The PDK used here is ASAP7 with modified .lib files: the timing, capacitance and power values were changed, while the .lef, .gds and wire RC files are unchanged. All results below are for the modified .lib, and differ from what the original PDK gives.

**src/rtl/wbgpio_sched.sv**
```systemverilog
// Timed GPIO output scheduler: queues (delay, mask, value) commands and replays
// each as a single-beat Wishbone write of {mask, value} after its delay expires.
`timescale 1ns/1ps
module wbgpio_sched #(
    parameter int LGFIFO = 3,
    parameter int DW     = 16
) (
    input  logic              i_clk,
    input  logic              i_reset,
    input  logic              i_cmd_valid,
    output logic              o_cmd_ready,
    input  logic [DW-1:0]     i_cmd_delay,
    input  logic [15:0]       i_cmd_mask,
    input  logic [15:0]       i_cmd_value,
    output logic              o_wb_cyc,
    output logic              o_wb_stb,
    output logic              o_wb_we,
    output logic [31:0]       o_wb_data,
    output logic [3:0]        o_wb_sel,
    input  logic              i_wb_stall,
    input  logic              i_wb_ack,
    input  logic              i_wb_err,
    output logic              o_busy,
    output logic              o_empty,
    output logic [LGFIFO:0]   o_fill,
    output logic              o_err,
    output logic [1:0]        o_state
);
    localparam int DEPTH = 1 << LGFIFO;
    localparam int EW    = DW + 32;
    localparam logic [LGFIFO:0] FULL_FILL = (LGFIFO+1)'(DEPTH);

    typedef enum logic [1:0] {S_IDLE, S_WAIT, S_BUS, S_ACK} state_t;

    logic [EW-1:0]     fifo_mem [DEPTH];
    logic [LGFIFO-1:0] wr_ptr, rd_ptr;
    logic [LGFIFO:0]   fill;
    logic [EW-1:0]     head;
    logic              full, push, pop;

    state_t            state, state_n;
    logic [DW-1:0]     cnt, cnt_n;
    logic              cyc_n, stb_n, load, err_set;

    // Command handshake: a command transfers on any cycle where valid && ready;
    // ready is low while full or while reset is asserted.
    assign full        = (fill == FULL_FILL);
    assign o_cmd_ready = !i_reset && !full;
    assign push        = i_cmd_valid && o_cmd_ready;
    assign head        = fifo_mem[rd_ptr];

    always_ff @(posedge i_clk) begin
        if (push)
            fifo_mem[wr_ptr] <= {i_cmd_delay, i_cmd_mask, i_cmd_value};
    end

    always_ff @(posedge i_clk) begin
        if (i_reset) begin
            wr_ptr <= '0;
            rd_ptr <= '0;
            fill   <= '0;
        end else begin
            if (push)
                wr_ptr <= wr_ptr + 1'b1;
            if (pop)
                rd_ptr <= rd_ptr + 1'b1;
            case ({push, pop})
                2'b10:   fill <= fill + 1'b1;
                2'b01:   fill <= fill - 1'b1;
                default: ;
            endcase
        end
    end

    always_ff @(posedge i_clk) begin
        if (i_reset) begin
            state     <= S_IDLE;
            cnt       <= '0;
            o_wb_cyc  <= 1'b0;
            o_wb_stb  <= 1'b0;
            o_wb_data <= '0;
            o_err     <= 1'b0;
        end else begin
            state    <= state_n;
            cnt      <= cnt_n;
            o_wb_cyc <= cyc_n;
            o_wb_stb <= stb_n;
            if (load)
                o_wb_data <= head[31:0];
            if (err_set)
                o_err <= 1'b1;
        end
    end

    // Bus errors win over acks; an errored command is dropped, never retried.
    always_comb begin
        state_n = state;
        cnt_n   = cnt;
        cyc_n   = o_wb_cyc;
        stb_n   = o_wb_stb;
        pop     = 1'b0;
        load    = 1'b0;
        err_set = 1'b0;
        case (state)
            S_IDLE: begin
                if (!o_empty) begin
                    pop     = 1'b1;
                    load    = 1'b1;
                    cnt_n   = head[EW-1:32];
                    state_n = S_WAIT;
                end
            end
            S_WAIT: begin
                if (cnt == '0) begin
                    cyc_n   = 1'b1;
                    stb_n   = 1'b1;
                    state_n = S_BUS;
                end else begin
                    cnt_n = cnt - 1'b1;
                end
            end
            S_BUS: begin
                if (i_wb_err) begin
                    cyc_n   = 1'b0;
                    stb_n   = 1'b0;
                    err_set = 1'b1;
                    state_n = S_IDLE;
                end else if (!i_wb_stall) begin
                    stb_n = 1'b0;
                    if (i_wb_ack) begin
                        cyc_n   = 1'b0;
                        state_n = S_IDLE;
                    end else begin
                        state_n = S_ACK;
                    end
                end
            end
            S_ACK: begin
                if (i_wb_err) begin
                    cyc_n   = 1'b0;
                    err_set = 1'b1;
                    state_n = S_IDLE;
                end else if (i_wb_ack) begin
                    cyc_n   = 1'b0;
                    state_n = S_IDLE;
                end
            end
            default: state_n = S_IDLE;
        endcase
    end

    assign o_wb_we  = 1'b1;
    assign o_wb_sel = 4'hf;
    assign o_busy   = (state != S_IDLE);
    assign o_empty  = (fill == '0);
    assign o_fill   = fill;
    assign o_state  = state;

endmodule

```
**config.mk**
```make
export PLATFORM = asap7
export DESIGN_NAME = wbgpio_sched
export DESIGN_NICKNAME = d
export VERILOG_FILES = /design/src/rtl/wbgpio_sched.sv
export SDC_FILE = /design/constraint.sdc
export NUM_CORES = 1
export LEC_CHECK = 0
export BUFFER_PORTS_ARGS = -buffer_cell BUFx2_ASAP7_75t_R
export CAP_MARGIN = 20
export CORE_MARGIN = 0.5
export CORE_UTILIZATION = 60
export CORNER = TC
export CTS_BUF_LIST = BUFx16f_ASAP7_75t_R
export DETAILED_ROUTE_END_ITERATION = 10
export PLACE_DENSITY = 0.78
export SETUP_SLACK_MARGIN = 5.0
export SYNTH_ARGS = -nofsm -noshare
export SYNTH_HDL_FRONTEND = slang
export SYNTH_SLANG_ARGS = --single-unit
export TC_NLDM_LIB_FILES = /design/modified/asap7sc7p5t_AO_RVT_TT_nldm_211120.lib /design/modified/asap7sc7p5t_INVBUF_RVT_TT_nldm_220122.lib /design/modified/asap7sc7p5t_OA_RVT_TT_nldm_211120.lib /design/modified/asap7sc7p5t_SIMPLE_RVT_TT_nldm_211120.lib /design/modified/asap7sc7p5t_SEQ_RVT_TT_nldm_220123.lib
```
**constraint.sdc**
```tcl
# times in ps, capacitances in fF
create_clock -name i_clk -period 450 [get_ports i_clk]
set_input_delay 67.5 -clock i_clk [delete_from_list [all_inputs] [get_ports i_clk]]
set_output_delay 67.5 -clock i_clk [all_outputs]
set_load 5 [all_outputs]
```
**asap7_excerpts/config.mk**
```make
# From asap7/config.mk (excerpt)
# The design's config.mk overrides what is set with ?=.
export DONT_USE_CELLS          = *x1p*_ASAP7* *xp*_ASAP7*
export DONT_USE_CELLS          += SDF* ICG*
export MIN_ROUTING_LAYER       ?= M2
export MIN_CLK_ROUTING_LAYER   ?= M4
export MAX_ROUTING_LAYER       ?= M7
```
**asap7_excerpts/tech.lef**
```lef
# From asap7/lef/asap7_tech_1x_201209.lef (excerpt)
LAYER M2
  TYPE ROUTING ;
  DIRECTION HORIZONTAL ;
  WIDTH 0.018 ;
  PITCH 0.045 0.036 ;
END M2
LAYER M3
  TYPE ROUTING ;
  DIRECTION VERTICAL ;
  PITCH 0.036 ;
  WIDTH 0.018 ;
END M3
LAYER M4
  TYPE ROUTING ;
  DIRECTION HORIZONTAL ;
  PITCH 0.048 ;
  WIDTH 0.024 ;
END M4
LAYER M5
  TYPE ROUTING ;
  DIRECTION VERTICAL ;
  PITCH 0.048 ;
  WIDTH 0.024 ;
END M5
LAYER M6
  TYPE ROUTING ;
  DIRECTION HORIZONTAL ;
  PITCH 0.064 ;
  WIDTH 0.032 ;
END M6
LAYER M7
  TYPE ROUTING ;
  DIRECTION VERTICAL ;
  PITCH 0.064 ;
  WIDTH 0.032 ;
  TYPE ROUTING ;
  DIRECTION VERTICAL ;
END M7
# From asap7/lef/asap7sc7p5t_28_R_1x_220121a.lef (excerpt)
SITE asap7sc7p5t
  CLASS CORE ;
  SIZE 0.054 BY 0.270 ;
END asap7sc7p5t
```
**asap7_excerpts/setRC.tcl**
```tcl
# From asap7/setRC.tcl (excerpt)
# kohm/um and fF/um, for estimates until the routed wires are extracted.
set_layer_rc -layer M2 -resistance 4.62311E-02 -capacitance 1.84542E-01
set_layer_rc -layer M3 -resistance 3.63251E-02 -capacitance 1.53955E-01
set_layer_rc -layer M4 -resistance 2.03083E-02 -capacitance 1.89434E-01
set_layer_rc -layer M5 -resistance 1.93005E-02 -capacitance 1.71593E-01
set_layer_rc -layer M6 -resistance 1.18619E-02 -capacitance 1.76146E-01
set_layer_rc -layer M7 -resistance 1.25311E-02 -capacitance 1.47030E-01
set_wire_rc -signal -resistance 3.23151E-02 -capacitance 1.73323E-01
set_wire_rc -clock -resistance 5.13971E-02 -capacitance 1.44549E-01
```
**asap7_excerpts/modified/cells.lib**
```liberty
/* modified .lib: these are not the original PDK's values */
/* Excerpt of the modified library that the flow read. It holds, for a selection of cell families,
   the type with the most instances after synthesis. It also covers part of the worst setup path
   after layout. Some of that path's arcs have their delay table, with only the index points near
   the path's slews and loads. Of an arc's conditions, only those that set its delay on the path are
   kept. Further tables are examples, with their first few index points only. All files have the
   units and conditions of the first. Everything else is left out. */
/* /design/modified/asap7sc7p5t_AO_RVT_TT_nldm_211120.lib (modified) */
library (asap7sc7p5t_AO_RVT_TT_nldm_211120) {
  delay_model : table_lookup;
  capacitive_load_unit (1,ff);
  leakage_power_unit : "1pW";
  time_unit : "1ps";
  voltage_unit : "1V";
  nom_voltage : 0.7;
  lu_table_template (delay_template_7x7_x1) {
    variable_1 : input_net_transition;
    variable_2 : total_output_net_capacitance;
  }
  power_lut_template (power_template_7x7_x1) {
    variable_1 : input_transition_time;
    variable_2 : total_output_net_capacitance;
  }
  cell (AO21x1_ASAP7_75t_R) {
    area : 0.08748;
    leakage_power () {
      value : 93.4264;
    }
    pin (Y) {
      direction : output;
      function : "(A1 * A2) + (B)";
      timing () {
        related_pin : "A1";
        timing_sense : positive_unate;
        timing_type : combinational;
        cell_rise (delay_template_7x7_x1) {
          index_1 ("5, 10");
          index_2 ("0.72, 1.44");
          values ( \
            "23.2233, 27.7815", \
            "24.7664, 29.3224" \
          );
        }
      }
      internal_power () {
        related_pin : "B";
        when : "(!A1 * !A2)";
        rise_power (power_template_7x7_x1) {
          index_1 ("5, 10, 20");
          index_2 ("0.72, 1.44");
          values ( \
            "0.120276, 0.1251", \
            "0.115325, 0.119877", \
            "0.110475, 0.114311" \
          );
        }
      }
    }
    pin (A1) {
      direction : input;
      capacitance : 0.66723;
      rise_capacitance : 0.66723;
      fall_capacitance : 0.656975;
    }
    pin (A2) {
      direction : input;
      capacitance : 0.684024;
      rise_capacitance : 0.684024;
      fall_capacitance : 0.683532;
    }
    pin (B) {
      direction : input;
      capacitance : 0.684884;
      rise_capacitance : 0.677412;
      fall_capacitance : 0.684884;
    }
  }
}
/* /design/modified/asap7sc7p5t_INVBUF_RVT_TT_nldm_220122.lib (modified) */
library (asap7sc7p5t_INVBUF_RVT_TT_nldm_211120) {
  lu_table_template (delay_template_7x7_x1) {
    variable_1 : input_net_transition;
    variable_2 : total_output_net_capacitance;
  }
  cell (BUFx2_ASAP7_75t_R) {
    area : 0.0729;
    leakage_power () {
      value : 70.9415;
    }
    pin (Y) {
      direction : output;
      function : "A";
    }
    pin (A) {
      direction : input;
      capacitance : 0.432766;
      rise_capacitance : 0.432766;
      fall_capacitance : 0.432726;
    }
  }
  cell (BUFx4f_ASAP7_75t_R) {
    area : 0.11664;
    pin (Y) {
      direction : output;
      function : "A";
      timing () {
        related_pin : "A";
        timing_sense : positive_unate;
        timing_type : combinational;
        cell_fall (delay_template_7x7_x1) {
          index_1 ("80, 160");
          index_2 ("2.88, 5.76, 11.52");
          values ( \
            "53.8498, 58.6437, 66.4617", \
            "70.5379, 75.8319, 84.1868" \
          );
        }
      }
    }
    pin (A) {
      direction : input;
      capacitance : 0.813394;
      rise_capacitance : 0.813394;
      fall_capacitance : 0.813037;
    }
  }
  cell (INVx1_ASAP7_75t_R) {
    area : 0.04374;
    leakage_power () {
      value : 35.8112;
    }
    pin (Y) {
      direction : output;
      function : "!A";
    }
    pin (A) {
      direction : input;
      capacitance : 0.743914;
      rise_capacitance : 0.743914;
      fall_capacitance : 0.743576;
    }
  }
  cell (INVx2_ASAP7_75t_R) {
    area : 0.05832;
    pin (Y) {
      direction : output;
      function : "!A";
      timing () {
        related_pin : "A";
        timing_sense : negative_unate;
        timing_type : combinational;
        cell_fall (delay_template_7x7_x1) {
          index_1 ("20, 40, 80");
          index_2 ("11.52, 23.04");
          values ( \
            "35.6578, 59.9849", \
            "45.192, 69.4101", \
            "60.801, 88.2735" \
          );
        }
      }
    }
    pin (A) {
      direction : input;
      capacitance : 1.43137;
      rise_capacitance : 1.43137;
      fall_capacitance : 1.42993;
    }
  }
}
/* /design/modified/asap7sc7p5t_OA_RVT_TT_nldm_211120.lib (modified) */
library (asap7sc7p5t_OA_RVT_TT_nldm_211120) {
  lu_table_template (delay_template_7x7_x1) {
    variable_1 : input_net_transition;
    variable_2 : total_output_net_capacitance;
  }
  power_lut_template (power_template_7x7_x1) {
    variable_1 : input_transition_time;
    variable_2 : total_output_net_capacitance;
  }
  cell (OA211x2_ASAP7_75t_R) {
    area : 0.11664;
    leakage_power () {
      value : 128.341;
    }
    pin (Y) {
      direction : output;
      function : "(A1 * B * C) + (A2 * B * C)";
      timing () {
        related_pin : "C";
        timing_sense : positive_unate;
        timing_type : combinational;
        when : "(A1 * A2 * B)";
        cell_fall (delay_template_7x7_x1) {
          index_1 ("40, 80");
          index_2 ("1.44, 2.88");
          values ( \
            "79.1407, 85.6089", \
            "101.905, 108.479" \
          );
        }
      }
      internal_power () {
        related_pin : "C";
        when : "(!A1 * A2 * B)";
        rise_power (power_template_7x7_x1) {
          index_1 ("5, 10");
          index_2 ("1.44, 2.88, 5.76");
          values ( \
            "0.124067, 0.128142, 0.133349", \
            "0.122767, 0.126934, 0.132499" \
          );
        }
      }
    }
    pin (A1) {
      direction : input;
      capacitance : 0.541782;
      rise_capacitance : 0.536267;
      fall_capacitance : 0.541782;
    }
    pin (A2) {
      direction : input;
      capacitance : 0.573768;
      rise_capacitance : 0.573483;
      fall_capacitance : 0.573768;
    }
    pin (B) {
      direction : input;
      capacitance : 0.437131;
      rise_capacitance : 0.437131;
      fall_capacitance : 0.430179;
    }
    pin (C) {
      direction : input;
      capacitance : 0.448944;
      rise_capacitance : 0.448944;
      fall_capacitance : 0.4394;
    }
  }
}
/* /design/modified/asap7sc7p5t_SIMPLE_RVT_TT_nldm_211120.lib (modified) */
library (asap7sc7p5t_SIMPLE_RVT_TT_nldm_211120) {
  lu_table_template (delay_template_7x7_x1) {
    variable_1 : input_net_transition;
    variable_2 : total_output_net_capacitance;
  }
  cell (AND3x1_ASAP7_75t_R) {
    area : 0.08748;
    leakage_power () {
      value : 54.4104;
    }
    pin (Y) {
      direction : output;
      function : "(A * B * C)";
      timing () {
        related_pin : "C";
        timing_sense : positive_unate;
        timing_type : combinational;
        cell_fall (delay_template_7x7_x1) {
          index_1 ("20, 40");
          index_2 ("0.72, 1.44");
          values ( \
            "17.8281, 20.1629", \
            "22.6005, 25.0341" \
          );
        }
      }
    }
    pin (A) {
      direction : input;
      capacitance : 0.560267;
      rise_capacitance : 0.559647;
      fall_capacitance : 0.560267;
    }
    pin (B) {
      direction : input;
      capacitance : 0.525364;
      rise_capacitance : 0.525364;
      fall_capacitance : 0.514046;
    }
    pin (C) {
      direction : input;
      capacitance : 0.524675;
      rise_capacitance : 0.524675;
      fall_capacitance : 0.512313;
    }
  }
  cell (FAx1_ASAP7_75t_R) {
    area : 0.20412;
    leakage_power () {
      value : 106.094;
    }
    pin (CON) {
      direction : output;
      function : "(!A * !B) + (!A * !CI) + (!B * !CI)";
      timing () {
        related_pin : "A";
        timing_sense : negative_unate;
        timing_type : combinational;
        cell_rise (delay_template_7x7_x1) {
          index_1 ("5, 10, 20");
          index_2 ("0.72, 1.44, 2.88");
          values ( \
            "21.9551, 28.3955, 41.206", \
            "23.7839, 30.2858, 43.0806", \
            "27.0563, 33.55, 46.3958" \
          );
        }
      }
    }
    pin (SN) {
      direction : output;
      function : "(A * B * !CI) + (A * !B * CI) + (!A * B * CI) + (!A * !B * !CI)";
    }
    pin (A) {
      direction : input;
      capacitance : 2.17408;
      rise_capacitance : 2.16972;
      fall_capacitance : 2.17408;
    }
    pin (B) {
      direction : input;
      capacitance : 2.37608;
      rise_capacitance : 2.37507;
      fall_capacitance : 2.37608;
    }
    pin (CI) {
      direction : input;
      capacitance : 1.77841;
      rise_capacitance : 1.77584;
      fall_capacitance : 1.77841;
    }
  }
  cell (NAND2x1_ASAP7_75t_R) {
    area : 0.08748;
    leakage_power () {
      value : 78.4625;
    }
    pin (Y) {
      direction : output;
      function : "(!A) + (!B)";
      timing () {
        related_pin : "A";
        timing_sense : negative_unate;
        timing_type : combinational;
        cell_rise (delay_template_7x7_x1) {
          index_1 ("5, 10");
          index_2 ("0.72, 1.44, 2.88");
          values ( \
            "9.85825, 12.6742, 18.1667", \
            "11.4879, 14.3963, 19.8704" \
          );
        }
      }
    }
    pin (A) {
      direction : input;
      capacitance : 0.970379;
      rise_capacitance : 0.970379;
      fall_capacitance : 0.934892;
    }
    pin (B) {
      direction : input;
      capacitance : 0.970524;
      rise_capacitance : 0.969066;
      fall_capacitance : 0.970524;
    }
  }
  cell (NOR2x1_ASAP7_75t_R) {
    area : 0.08748;
    leakage_power () {
      value : 47.5964;
    }
    pin (Y) {
      direction : output;
      function : "(!A * !B)";
      timing () {
        related_pin : "A";
        timing_sense : negative_unate;
        timing_type : combinational;
        cell_rise (delay_template_7x7_x1) {
          index_1 ("5, 10");
          index_2 ("0.72, 1.44, 2.88");
          values ( \
            "10.7305, 13.9744, 20.3647", \
            "12.469, 15.7384, 22.162" \
          );
        }
      }
    }
    pin (A) {
      direction : input;
      capacitance : 1.16158;
      rise_capacitance : 1.11794;
      fall_capacitance : 1.16158;
    }
    pin (B) {
      direction : input;
      capacitance : 1.17993;
      rise_capacitance : 1.17993;
      fall_capacitance : 1.17706;
    }
  }
  cell (OR3x1_ASAP7_75t_R) {
    area : 0.08748;
    leakage_power () {
      value : 42.4782;
    }
    pin (Y) {
      direction : output;
      function : "(A) + (B) + (C)";
      timing () {
        related_pin : "C";
        timing_sense : positive_unate;
        timing_type : combinational;
        cell_fall (delay_template_7x7_x1) {
          index_1 ("10, 20, 40");
          index_2 ("0.72, 1.44, 2.88");
          values ( \
            "39.5406, 44.4323, 52.5246", \
            "42.381, 47.2658, 55.3247", \
            "47.3965, 52.3295, 60.4441" \
          );
        }
      }
    }
    pin (A) {
      direction : input;
      capacitance : 0.585594;
      rise_capacitance : 0.585594;
      fall_capacitance : 0.583518;
    }
    pin (B) {
      direction : input;
      capacitance : 0.547531;
      rise_capacitance : 0.536326;
      fall_capacitance : 0.547531;
    }
    pin (C) {
      direction : input;
      capacitance : 0.547815;
      rise_capacitance : 0.535563;
      fall_capacitance : 0.547815;
    }
  }
  cell (TIEHIx1_ASAP7_75t_R) {
    area : 0.04374;
    leakage_power () {
      value : 0.47349;
    }
    pin (H) {
      direction : output;
      function : "1";
    }
  }
  cell (XNOR2x2_ASAP7_75t_R) {
    area : 0.16038;
    leakage_power () {
      value : 115.903;
    }
    pin (Y) {
      direction : output;
      function : "(A * B) + (!A * !B)";
      timing () {
        related_pin : "A";
        timing_sense : positive_unate;
        timing_type : combinational;
        when : "B";
        cell_rise (delay_template_7x7_x1) {
          index_1 ("5, 10");
          index_2 ("1.44, 2.88, 5.76");
          values ( \
            "21.0035, 24.5481, 30.6354", \
            "22.1109, 25.655, 31.7435" \
          );
        }
      }
    }
    pin (A) {
      direction : input;
      capacitance : 0.778124;
      rise_capacitance : 0.774714;
      fall_capacitance : 0.778124;
    }
    pin (B) {
      direction : input;
      capacitance : 0.752278;
      rise_capacitance : 0.752278;
      fall_capacitance : 0.668616;
    }
  }
}
/* /design/modified/asap7sc7p5t_SEQ_RVT_TT_nldm_220123.lib (modified) */
library (asap7sc7p5t_SEQ_RVT_TT_nldm_220123) {
  lu_table_template (delay_template_7x7) {
    variable_1 : input_net_transition;
    variable_2 : total_output_net_capacitance;
  }
  power_lut_template (passive_power_template_7x1) {
    variable_1 : input_transition_time;
  }
  cell (DFFHQNx1_ASAP7_75t_R) {
    area : 0.2916;
    leakage_power () {
      value : 119.463;
    }
    pin (QN) {
      direction : output;
      function : "IQN";
    }
    pin (CLK) {
      direction : input;
      capacitance : 0.517462;
      rise_capacitance : 0.517169;
      fall_capacitance : 0.517462;
      internal_power () {
        when : "(!D * !QN)";
        fall_power (passive_power_template_7x1) {
          index_1 ("5, 10");
          values ( \
            "0.642697, 0.638854" \
          );
        }
      }
    }
    pin (D) {
      direction : input;
      capacitance : 0.609116;
      rise_capacitance : 0.609116;
      fall_capacitance : 0.60572;
    }
    ff (IQN,IQNN) {
      clocked_on : "CLK";
      next_state : "!D";
    }
  }
  cell (DFFHQNx3_ASAP7_75t_R) {
    area : 0.32076;
    pin (QN) {
      direction : output;
      function : "IQN";
      timing () {
        related_pin : "CLK";
        timing_sense : non_unate;
        timing_type : rising_edge;
        cell_rise (delay_template_7x7) {
          index_1 ("10, 20, 40");
          index_2 ("1.44, 2.88, 5.76");
          values ( \
            "72.1342, 77.6887, 86.3841", \
            "75.9186, 81.4559, 90.1694", \
            "82.2909, 87.8268, 96.533" \
          );
        }
      }
    }
    pin (CLK) {
      direction : input;
      capacitance : 0.518036;
      rise_capacitance : 0.518036;
      fall_capacitance : 0.517741;
    }
    pin (D) {
      direction : input;
      capacitance : 0.608961;
      rise_capacitance : 0.608961;
      fall_capacitance : 0.606012;
    }
    ff (IQN,IQNN) {
      clocked_on : "CLK";
      next_state : "!D";
    }
  }
}
```
# results with the modified .lib
### After elaboration in Yosys (flattened, before gate mapping)

Memories as Yosys holds them, arrays and structs flattened. A register that Yosys moved wholly into a read port is not among the register bits.
Index checks and enable logic that the tools add are counted.

| operators by class | value |
|---|---|
| add/sub/neg operators | 5 |
| multipliers | 0 |
| divide/modulo/power cells | 0 |
| $lt $le $gt $ge | 0 |
| equality and inequality tests | 11 |
| shifts and indexed selects | 0 |
| multiplexer cells | 29 |
| bitwise operators | 0 |
| reduce and logical (&&, ||, !) cells | 17 |

Operator list:

| cell | count |
|---|---|
| $mux W16 | 2 |
| $pmux W16 S2 | 1 |
| $logic_not A16 Y1 | 1 |
| $sub A16 B1 Y16 const B | 1 |
| $mux W2 | 7 |
| $mux W1 | 13 |
| $reduce_and A3 Y1 | 3 |
| $pmux W2 S4 | 1 |
| $pmux W4 S2 | 1 |
| $reduce_bool A2 Y1 | 4 |
| $add A3 B1 Y3 const B | 2 |
| $eq A2 B2 Y1 const B | 3 |
| $mux W3 | 2 |
| $ne A2 B2 Y1 const B | 3 |
| $ne A3 B3 Y1 const B | 2 |
| $add A4 B1 Y4 const B | 1 |
| $eq A2 B1 Y1 const B | 2 |
| $eq A4 B4 Y1 const B | 1 |
| $logic_not A4 Y1 | 1 |
| $reduce_and A4 Y1 | 1 |
| $sub A4 B1 Y4 const B | 1 |
| $pmux W1 S3 | 1 |
| $reduce_bool A3 Y1 | 1 |
| $logic_and A1 B1 Y1 | 2 |
| 4 further kinds | 5 |

| storage, ports and cells | value |
|---|---|
| flip-flop bits (word level) | 63 |
| bits in latches | 0 |
| RAM bits | 384 |
| bits in read-only memories | 0 |
| input bits | 54 |
| output and inout port bits | 49 |
| memories | 1 |

Memories:

| memory | depth | width | read ports | clocked after Yosys merged registers in | wr ports | RTL line | RTL |
|---|---|---|---|---|---|---|---|
| fifo_mem | 8 | 48 | 1 | 1 | 1 | 35 | `logic [EW-1:0] fifo_mem [DEPTH];` |

### Longest topological paths before layout

| logic depth | value |
|---|---|
| depth in word-level cells | 6 |
| depth in mapped cells | 12 |
| depth with buffers taken out | 9 |

### Worst setup path after synthesis

Ideal clock, no wire load.

| timing path | value |
|---|---|
| path kind | register -> register |
| from | reg fill[2], in the netlist o_fill[2] |
| to | mem fifo_mem[1][33] in the netlist's numbering |
| arrival time | 387.0 ps |
| data required time | 425.6 ps |
| path slack | 38.6 ps |
| stages on the path, launching flop included | 10 |
| clock period less this slack | 411.4 ps |
| cells stage by stage | DFFHQNx1 AND3x1 BUFx3 AOI211x1 NAND2x1 OR3x1 BUFx6f BUFx12f BUFx12f OA21x2 |

| between the ends | value |
|---|---|
| longest elaborated chain between the ends | 6 |

Ends and longest elaborated chain:

| item | RTL line | RTL |
|---|---|---|
| start, declared | 37 | `logic [LGFIFO:0] fill;` |
| start signal, assigned | 68 | `2'b10: fill <= fill + 1'b1;` |
| start signal, assigned | 69 | `2'b01: fill <= fill - 1'b1;` |
| $eq A4 B4 Y1 | 47 | `assign full = (fill == FULL_FILL);` |
| $logic_not A1 Y1 | 48 | `assign o_cmd_ready = !i_reset && !full;` |
| $logic_and A1 B1 Y1 | 48 |  |
| $logic_and A1 B1 Y1 | 49 | `assign push = i_cmd_valid && o_cmd_ready;` |
| $mux W1 | 53 | `if (push)` |
| $mux W1 (implied by the code) | 54 | `fifo_mem[wr_ptr] <= {i_cmd_delay, i_cmd_mask, i_cmd_value};` |
| end, declared | 35 |  |

Every way passes these cells.

### The excerpt's cells in the synthesized netlist

Instances and area:

| cell type | count | area (um^2) |
|---|---|---|
| DFFHQNx1 | 450 | 131.220 |
| AO21x1 | 347 | 30.356 |
| NAND2x1 | 287 | 25.107 |
| NOR2x1 | 252 | 22.045 |
| INVx1 | 229 | 10.016 |
| OA211x2 | 218 | 25.428 |
| BUFx2 | 151 | 11.008 |
| OR3x1 | 86 | 7.523 |
| AND3x1 | 68 | 5.949 |
| XNOR2x2 | 5 | 0.802 |
| INVx2 | 2 | 0.117 |
| FAx1 | 1 | 0.204 |
| BUFx4f | 1 | 0.117 |
| TIEHIx1 | 1 | 0.044 |
| other types (24) | 303 | 33.855 |
| all cells | 2401 | 303.789 |

### Cell delays on the worst setup path of the routed design

Loads are pin plus wire capacitance. Wire resistance can move a delay away from a plain table lookup.

| start of the path | value |
|---|---|
| path kind | register -> register |
| launch clock arrival | 110.9 ps |

Arcs:

| cell type | timing arc | edge in and out | wire delay to the input (ps) | input transition (ps) | fanout | load (fF) | arc delay (ps) |
|---|---|---|---|---|---|---|---|
| DFFHQNx3 | CLK -> QN | rise -> rise | 0.0 | 21.4 | 2 | 2.55 | 80.6 |
| INVx2 | A -> Y | rise -> fall | 0.3 | 31.6 | 19 | 17.94 | 52.6 |
| BUFx4f | A -> Y | fall -> fall | 2.1 | 90.6 | 12 | 10.92 | 66.3 |
| OA211x2 | C -> Y | fall -> fall | 4.2 | 41.1 | 1 | 1.81 | 81.3 |
| OR3x1 | C -> Y | fall -> fall | 0.4 | 26.8 | 1 | 1.18 | 47.2 |
| AND3x1 | C -> Y | fall -> fall | 0.2 | 22.2 | 1 | 0.79 | 18.5 |
| OA21x2 | A1 -> Y | fall -> fall | 0.1 | 9.3 | 1 | 0.89 | 37.5 |
| OA21x2 | A1 -> Y | fall -> fall | 0.1 | 14.8 | 1 | 0.80 | 39.4 |

| end of the path | value |
|---|---|
| arrival time | 541.6 ps |
| data required time | 554.3 ps |
| path slack | 12.6 ps |

# results with the modified .lib
==> run summary <==
The run finished with clean final reports. The fraction of final layout cells with drive strength greater than 1 is 25.7%. The average instance area after synthesis is 0.127 um^2. The insertion delay of the later-clocked pin in the worst-skew pair came out at 114 ps. In this run the tightest slew margin relative to its limit is 52.8%. The number of nets with antenna violations after routing came out at 0. The global placement routability congestion came out at 0.553. The clock period minus final worst setup slack came out at 437 ps. The number of detailed-route iterations in the first pass came out at 4.

The clock transition at the registers of the reported paths is 23 ps. Counting stages on the worst path, the most repeated cell is OA21x2_ASAP7_75t_R. For this run, the total global-route usage over all layers was measured as 12.4%. The clock tree from TritonCTS is done. The fill cell total of the finished layout is 2587. In this run the number of H-tree levels came out at 1.

Across the run, the number of max-cap violations was 0. Summed over all failing endpoints, the final setup total negative slack is 0 ps. The routed length per instance came out at 2.25 um. The half-perimeter wire length after detailed placement came out at 3660 um. In this run the critical register-to-register path is captured at cnt[10]. The top flip-flop cell by instance count after synthesis is DFFHQNx1_ASAP7_75t_R. The number of vias per cell after detailed routing came out at 7.77. The critical path depth came out at 7. The min-delay analysis places its worst path in the category input pin to register. The type of element launching the critical path is a register. The antenna diode instance count is 0. The total power density per cell area came out at 12400 nW/um^2. The die is 23.5 um tall. The tree built by TritonCTS fans out to 450 sinks. After detailed routing, the number of remaining DRC violations is 0. The count of hold buffers inserted by post-cts repair is 0. The arrival time of data at the critical path endpoint came out at 542 ps. By area the synthesized netlist is led by DFFHQNx1_ASAP7_75t_R, AO21x1_ASAP7_75t_R, OA211x2_ASAP7_75t_R.

The number of buffer cells added on primary ports is 97. The transition time at the pin with the least slew margin is 151 ps. The die span in x is 23.5 um.

The post-route clock skew came out at 11.7 ps. The critical path goes through INVx2 -> BUFx4f -> OA211x2 -> OR3x1 -> AND3x1 -> OA21x2 -> OA21x2. The remaining global-route overflow came out at 0. Setup repair after global routing could not meet its margin everywhere. DFFHQNx1_ASAP7_75t_R takes more of the synthesized area than any other cell. The clock buffer count from CTS is 29. The post-route fraction of the period consumed by the critical path is 97.2%. STA classifies the critical path endpoint as a register. The cell sitting at the root of the clock tree is a BUFx16f_ASAP7_75t_R. The top-area cell type share of the netlist area came out at 43.2%.

The maximum number of pins on one net before global-route repair is 43. The number of buffer and inverter stages on the critical path is 2. The final count of pins violating max slew came out at 0.

The die covers 552 um^2. Along the worst path, the maximum fanout reaches 19. The first global-routing pass estimated 9130 um of wire. The area growth from synthesis to layout is 3.77%.

The critical path capture point is cnt[10]. The initial cell density of the core is 60.5%. The floorplan has 83 rows. The post-synthesis instance area came out at 304 um^2. The maximum clock insertion buffer count is 3. The critical path required time came out at 554 ps. Derived from the worst setup path, the maximum achievable clock frequency is 2290 MHz. After detailed routing, the total wire length is 5780 um. The hold violation count in the final report came to 0. The slowest stage of the critical path belongs to the cell OA211x2_ASAP7_75t_R. IR analysis of the VDD net gives a maximum drop of 0.00469 V.

The stage delay of the slowest cell on the critical path is 81 ps. The vias after detailed routing is 20000. The setup path with the least slack is of type register to register. The leakage power of the design is 185 nW.

103 I/O pins were placed. The post-synthesis cell count is 2401. The async set-or-reset flop fraction in the synthesized netlist is 0%. The reg2reg setup slack is 13 ps. The final layout contains 2440 nets. The cell family contributing the most delay on the critical path is compound AO/OA/AOI/OAI gates. Synthesis instantiated 38 different standard cells from the library.

The tightest hold path in the finished design has a slack of 7.55 ps. The number of warnings printed during yosys synthesis came out at 1. Synthesis inferred 450 register bits. The final setup violation count came out at 0. The worst reg2reg path depth is 7.

The number of global-route vias before repair came out at 18300. The sequential element share of the synthesized area is 43.2%. The initial detailed-routing violation count came out at 548. The core area is 502 um^2.
-- state kept, by name (all words and copies together), names as in the netlist, named ones only --
register   cells
o_wb_stb       1
o_state        2
o_wb_data     32
cnt           16
o_wb_cyc       1
rd_ptr         3
wr_ptr         3
o_fill         4
o_err          1
fifo_mem     384
-- where the power goes --
part           switching (mW)  internal, mW  total, mW
registers               0.143          1.68       1.82
clock network           0.432         0.363      0.795
logic                   0.669         0.620       1.29
-- cell usage after synthesis, types with 2 or more instances --
master,number
OR4x1_ASAP7_75t_R,5
OAI21x1_ASAP7_75t_R,8
AO32x1_ASAP7_75t_R,6
AND3x1_ASAP7_75t_R,68
OA21x2_ASAP7_75t_R,114
BUFx3_ASAP7_75t_R,55
AO21x1_ASAP7_75t_R,347
AO22x1_ASAP7_75t_R,2
AOI211x1_ASAP7_75t_R,5
NAND2x1_ASAP7_75t_R,287
AOI21x1_ASAP7_75t_R,11
OA211x2_ASAP7_75t_R,218
AND5x1_ASAP7_75t_R,3
AND2x2_ASAP7_75t_R,30
OR2x2_ASAP7_75t_R,8
AND4x1_ASAP7_75t_R,10
BUFx2_ASAP7_75t_R,151
XNOR2x2_ASAP7_75t_R,5
BUFx6f_ASAP7_75t_R,25
OR3x1_ASAP7_75t_R,86
INVx1_ASAP7_75t_R,229
INVx2_ASAP7_75t_R,2
BUFx12f_ASAP7_75t_R,11
NOR2x1_ASAP7_75t_R,252
DFFHQNx1_ASAP7_75t_R,450
-- per-layer routing --
layer  vias to the layer above  GRT usage, %  routed length, um
M2                       10900          30.2               2210
M3                        1084          26.4               2880
M4                         131          1.74                564
M5                           0          1.84                132
M6                           0             0                  0
M1                        7873             -                  -
M7                           -             0                  0
-- cells by family (layout without fill, tap and decap cells) --
logic type | after synthesis | after routing | share of synthesized area, %
other cells | 1 | 5 | 0.0144
compound gates | 717 | 717 | 23.9
buf+inv | 474 | 475 | 10.7
flops | 450 | 450 | 43.2
fa+ha+maj | 1 | 1 | 0.0672
xor+xnor | 6 | 6 | 0.317
simple gates | 752 | 752 | 21.8
-- what timing repair did --
action | CTS | global route
setup buffers | 0 | 0
setup endpoints to repair | 0 | 9
resized for setup | 0 | 6
-- stage by stage --
stage | util [%] | cell area (um^2) | setup slack, ps | power, mW | instances
finish | 62.8 | 315 | 12.6 | 3.90 | 2572
global route | 62.8 | 315 | 4.54 | 4.01 | 2572
CTS | 62.7 | 315 | 9.24 | 3.90 | 2572
detailed placement | 60.6 | 304 | 14.0 | 3.15 | 2520
global placement | 60.6 | 304 | 20.0 | 3.14 | 2520
floorplan | - | 304 | 38.6 | 2.99 | 2405
-- layout make-up --
| cell class | count | area [um^2] | area share [%] |
|---|---|---|---|
| Clock buffer | 29 | 9.30 | 2.95 |
| Inverter | 231 | 10.2 | 3.24 |
| Clock inverter | 23 | 1.22 | 0.388 |
| Multi-Input combinational cell | 1476 | 140 | 44.4 |
| Timing Repair Buffer | 192 | 18.2 | 5.78 |
| Tap cell | 166 | 4.84 | 1.54 |
| Tie cell | 5 | 0.219 | 0.0694 |
| Sequential cell | 450 | 131 | 41.7 |
-- cells in the final DEF, fill, tap and decap left out, types with 5 or more instances in the layout --
| cell type | n |
|---|---|
| DFFHQNx1_ASAP7_75t_R | 447 |
| BUFx16f_ASAP7_75t_R | 29 |
| INVx3_ASAP7_75t_R | 6 |
| OA21x2_ASAP7_75t_R | 114 |
| OR2x2_ASAP7_75t_R | 8 |
| AOI211x1_ASAP7_75t_R | 5 |
| TIEHIx1_ASAP7_75t_R | 5 |
| OR4x1_ASAP7_75t_R | 5 |
| NOR2x1_ASAP7_75t_R | 252 |
| AOI21x1_ASAP7_75t_R | 11 |
| AND3x1_ASAP7_75t_R | 68 |
| INVx2_ASAP7_75t_R | 10 |
| BUFx6f_ASAP7_75t_R | 43 |
| OAI21x1_ASAP7_75t_R | 8 |
| AND2x2_ASAP7_75t_R | 30 |
| BUFx3_ASAP7_75t_R | 48 |
| NAND2x1_ASAP7_75t_R | 287 |
| OR3x1_ASAP7_75t_R | 86 |
| AO21x1_ASAP7_75t_R | 347 |
| OA211x2_ASAP7_75t_R | 218 |
| INVx1_ASAP7_75t_R | 238 |
| XNOR2x2_ASAP7_75t_R | 5 |
| BUFx2_ASAP7_75t_R | 97 |
| AO32x1_ASAP7_75t_R | 6 |
| AND4x1_ASAP7_75t_R | 10 |
-- worst min-delay path by stage --
stage,start,end,slack (ps),cells after the start
finish,i_cmd_delay[11],fifo_mem[4][43],8,2
global route,i_cmd_delay[3],fifo_mem[0][35],4,2
CTS,i_cmd_mask[14],fifo_mem[2][30],3,2
detailed placement,fifo_mem[7][33],fifo_mem[7][33],71,1
global placement,fifo_mem[7][33],fifo_mem[7][33],71,1
floorplan,fifo_mem[7][33],fifo_mem[7][33],69,1
Power figures use the tool's default switching activity.
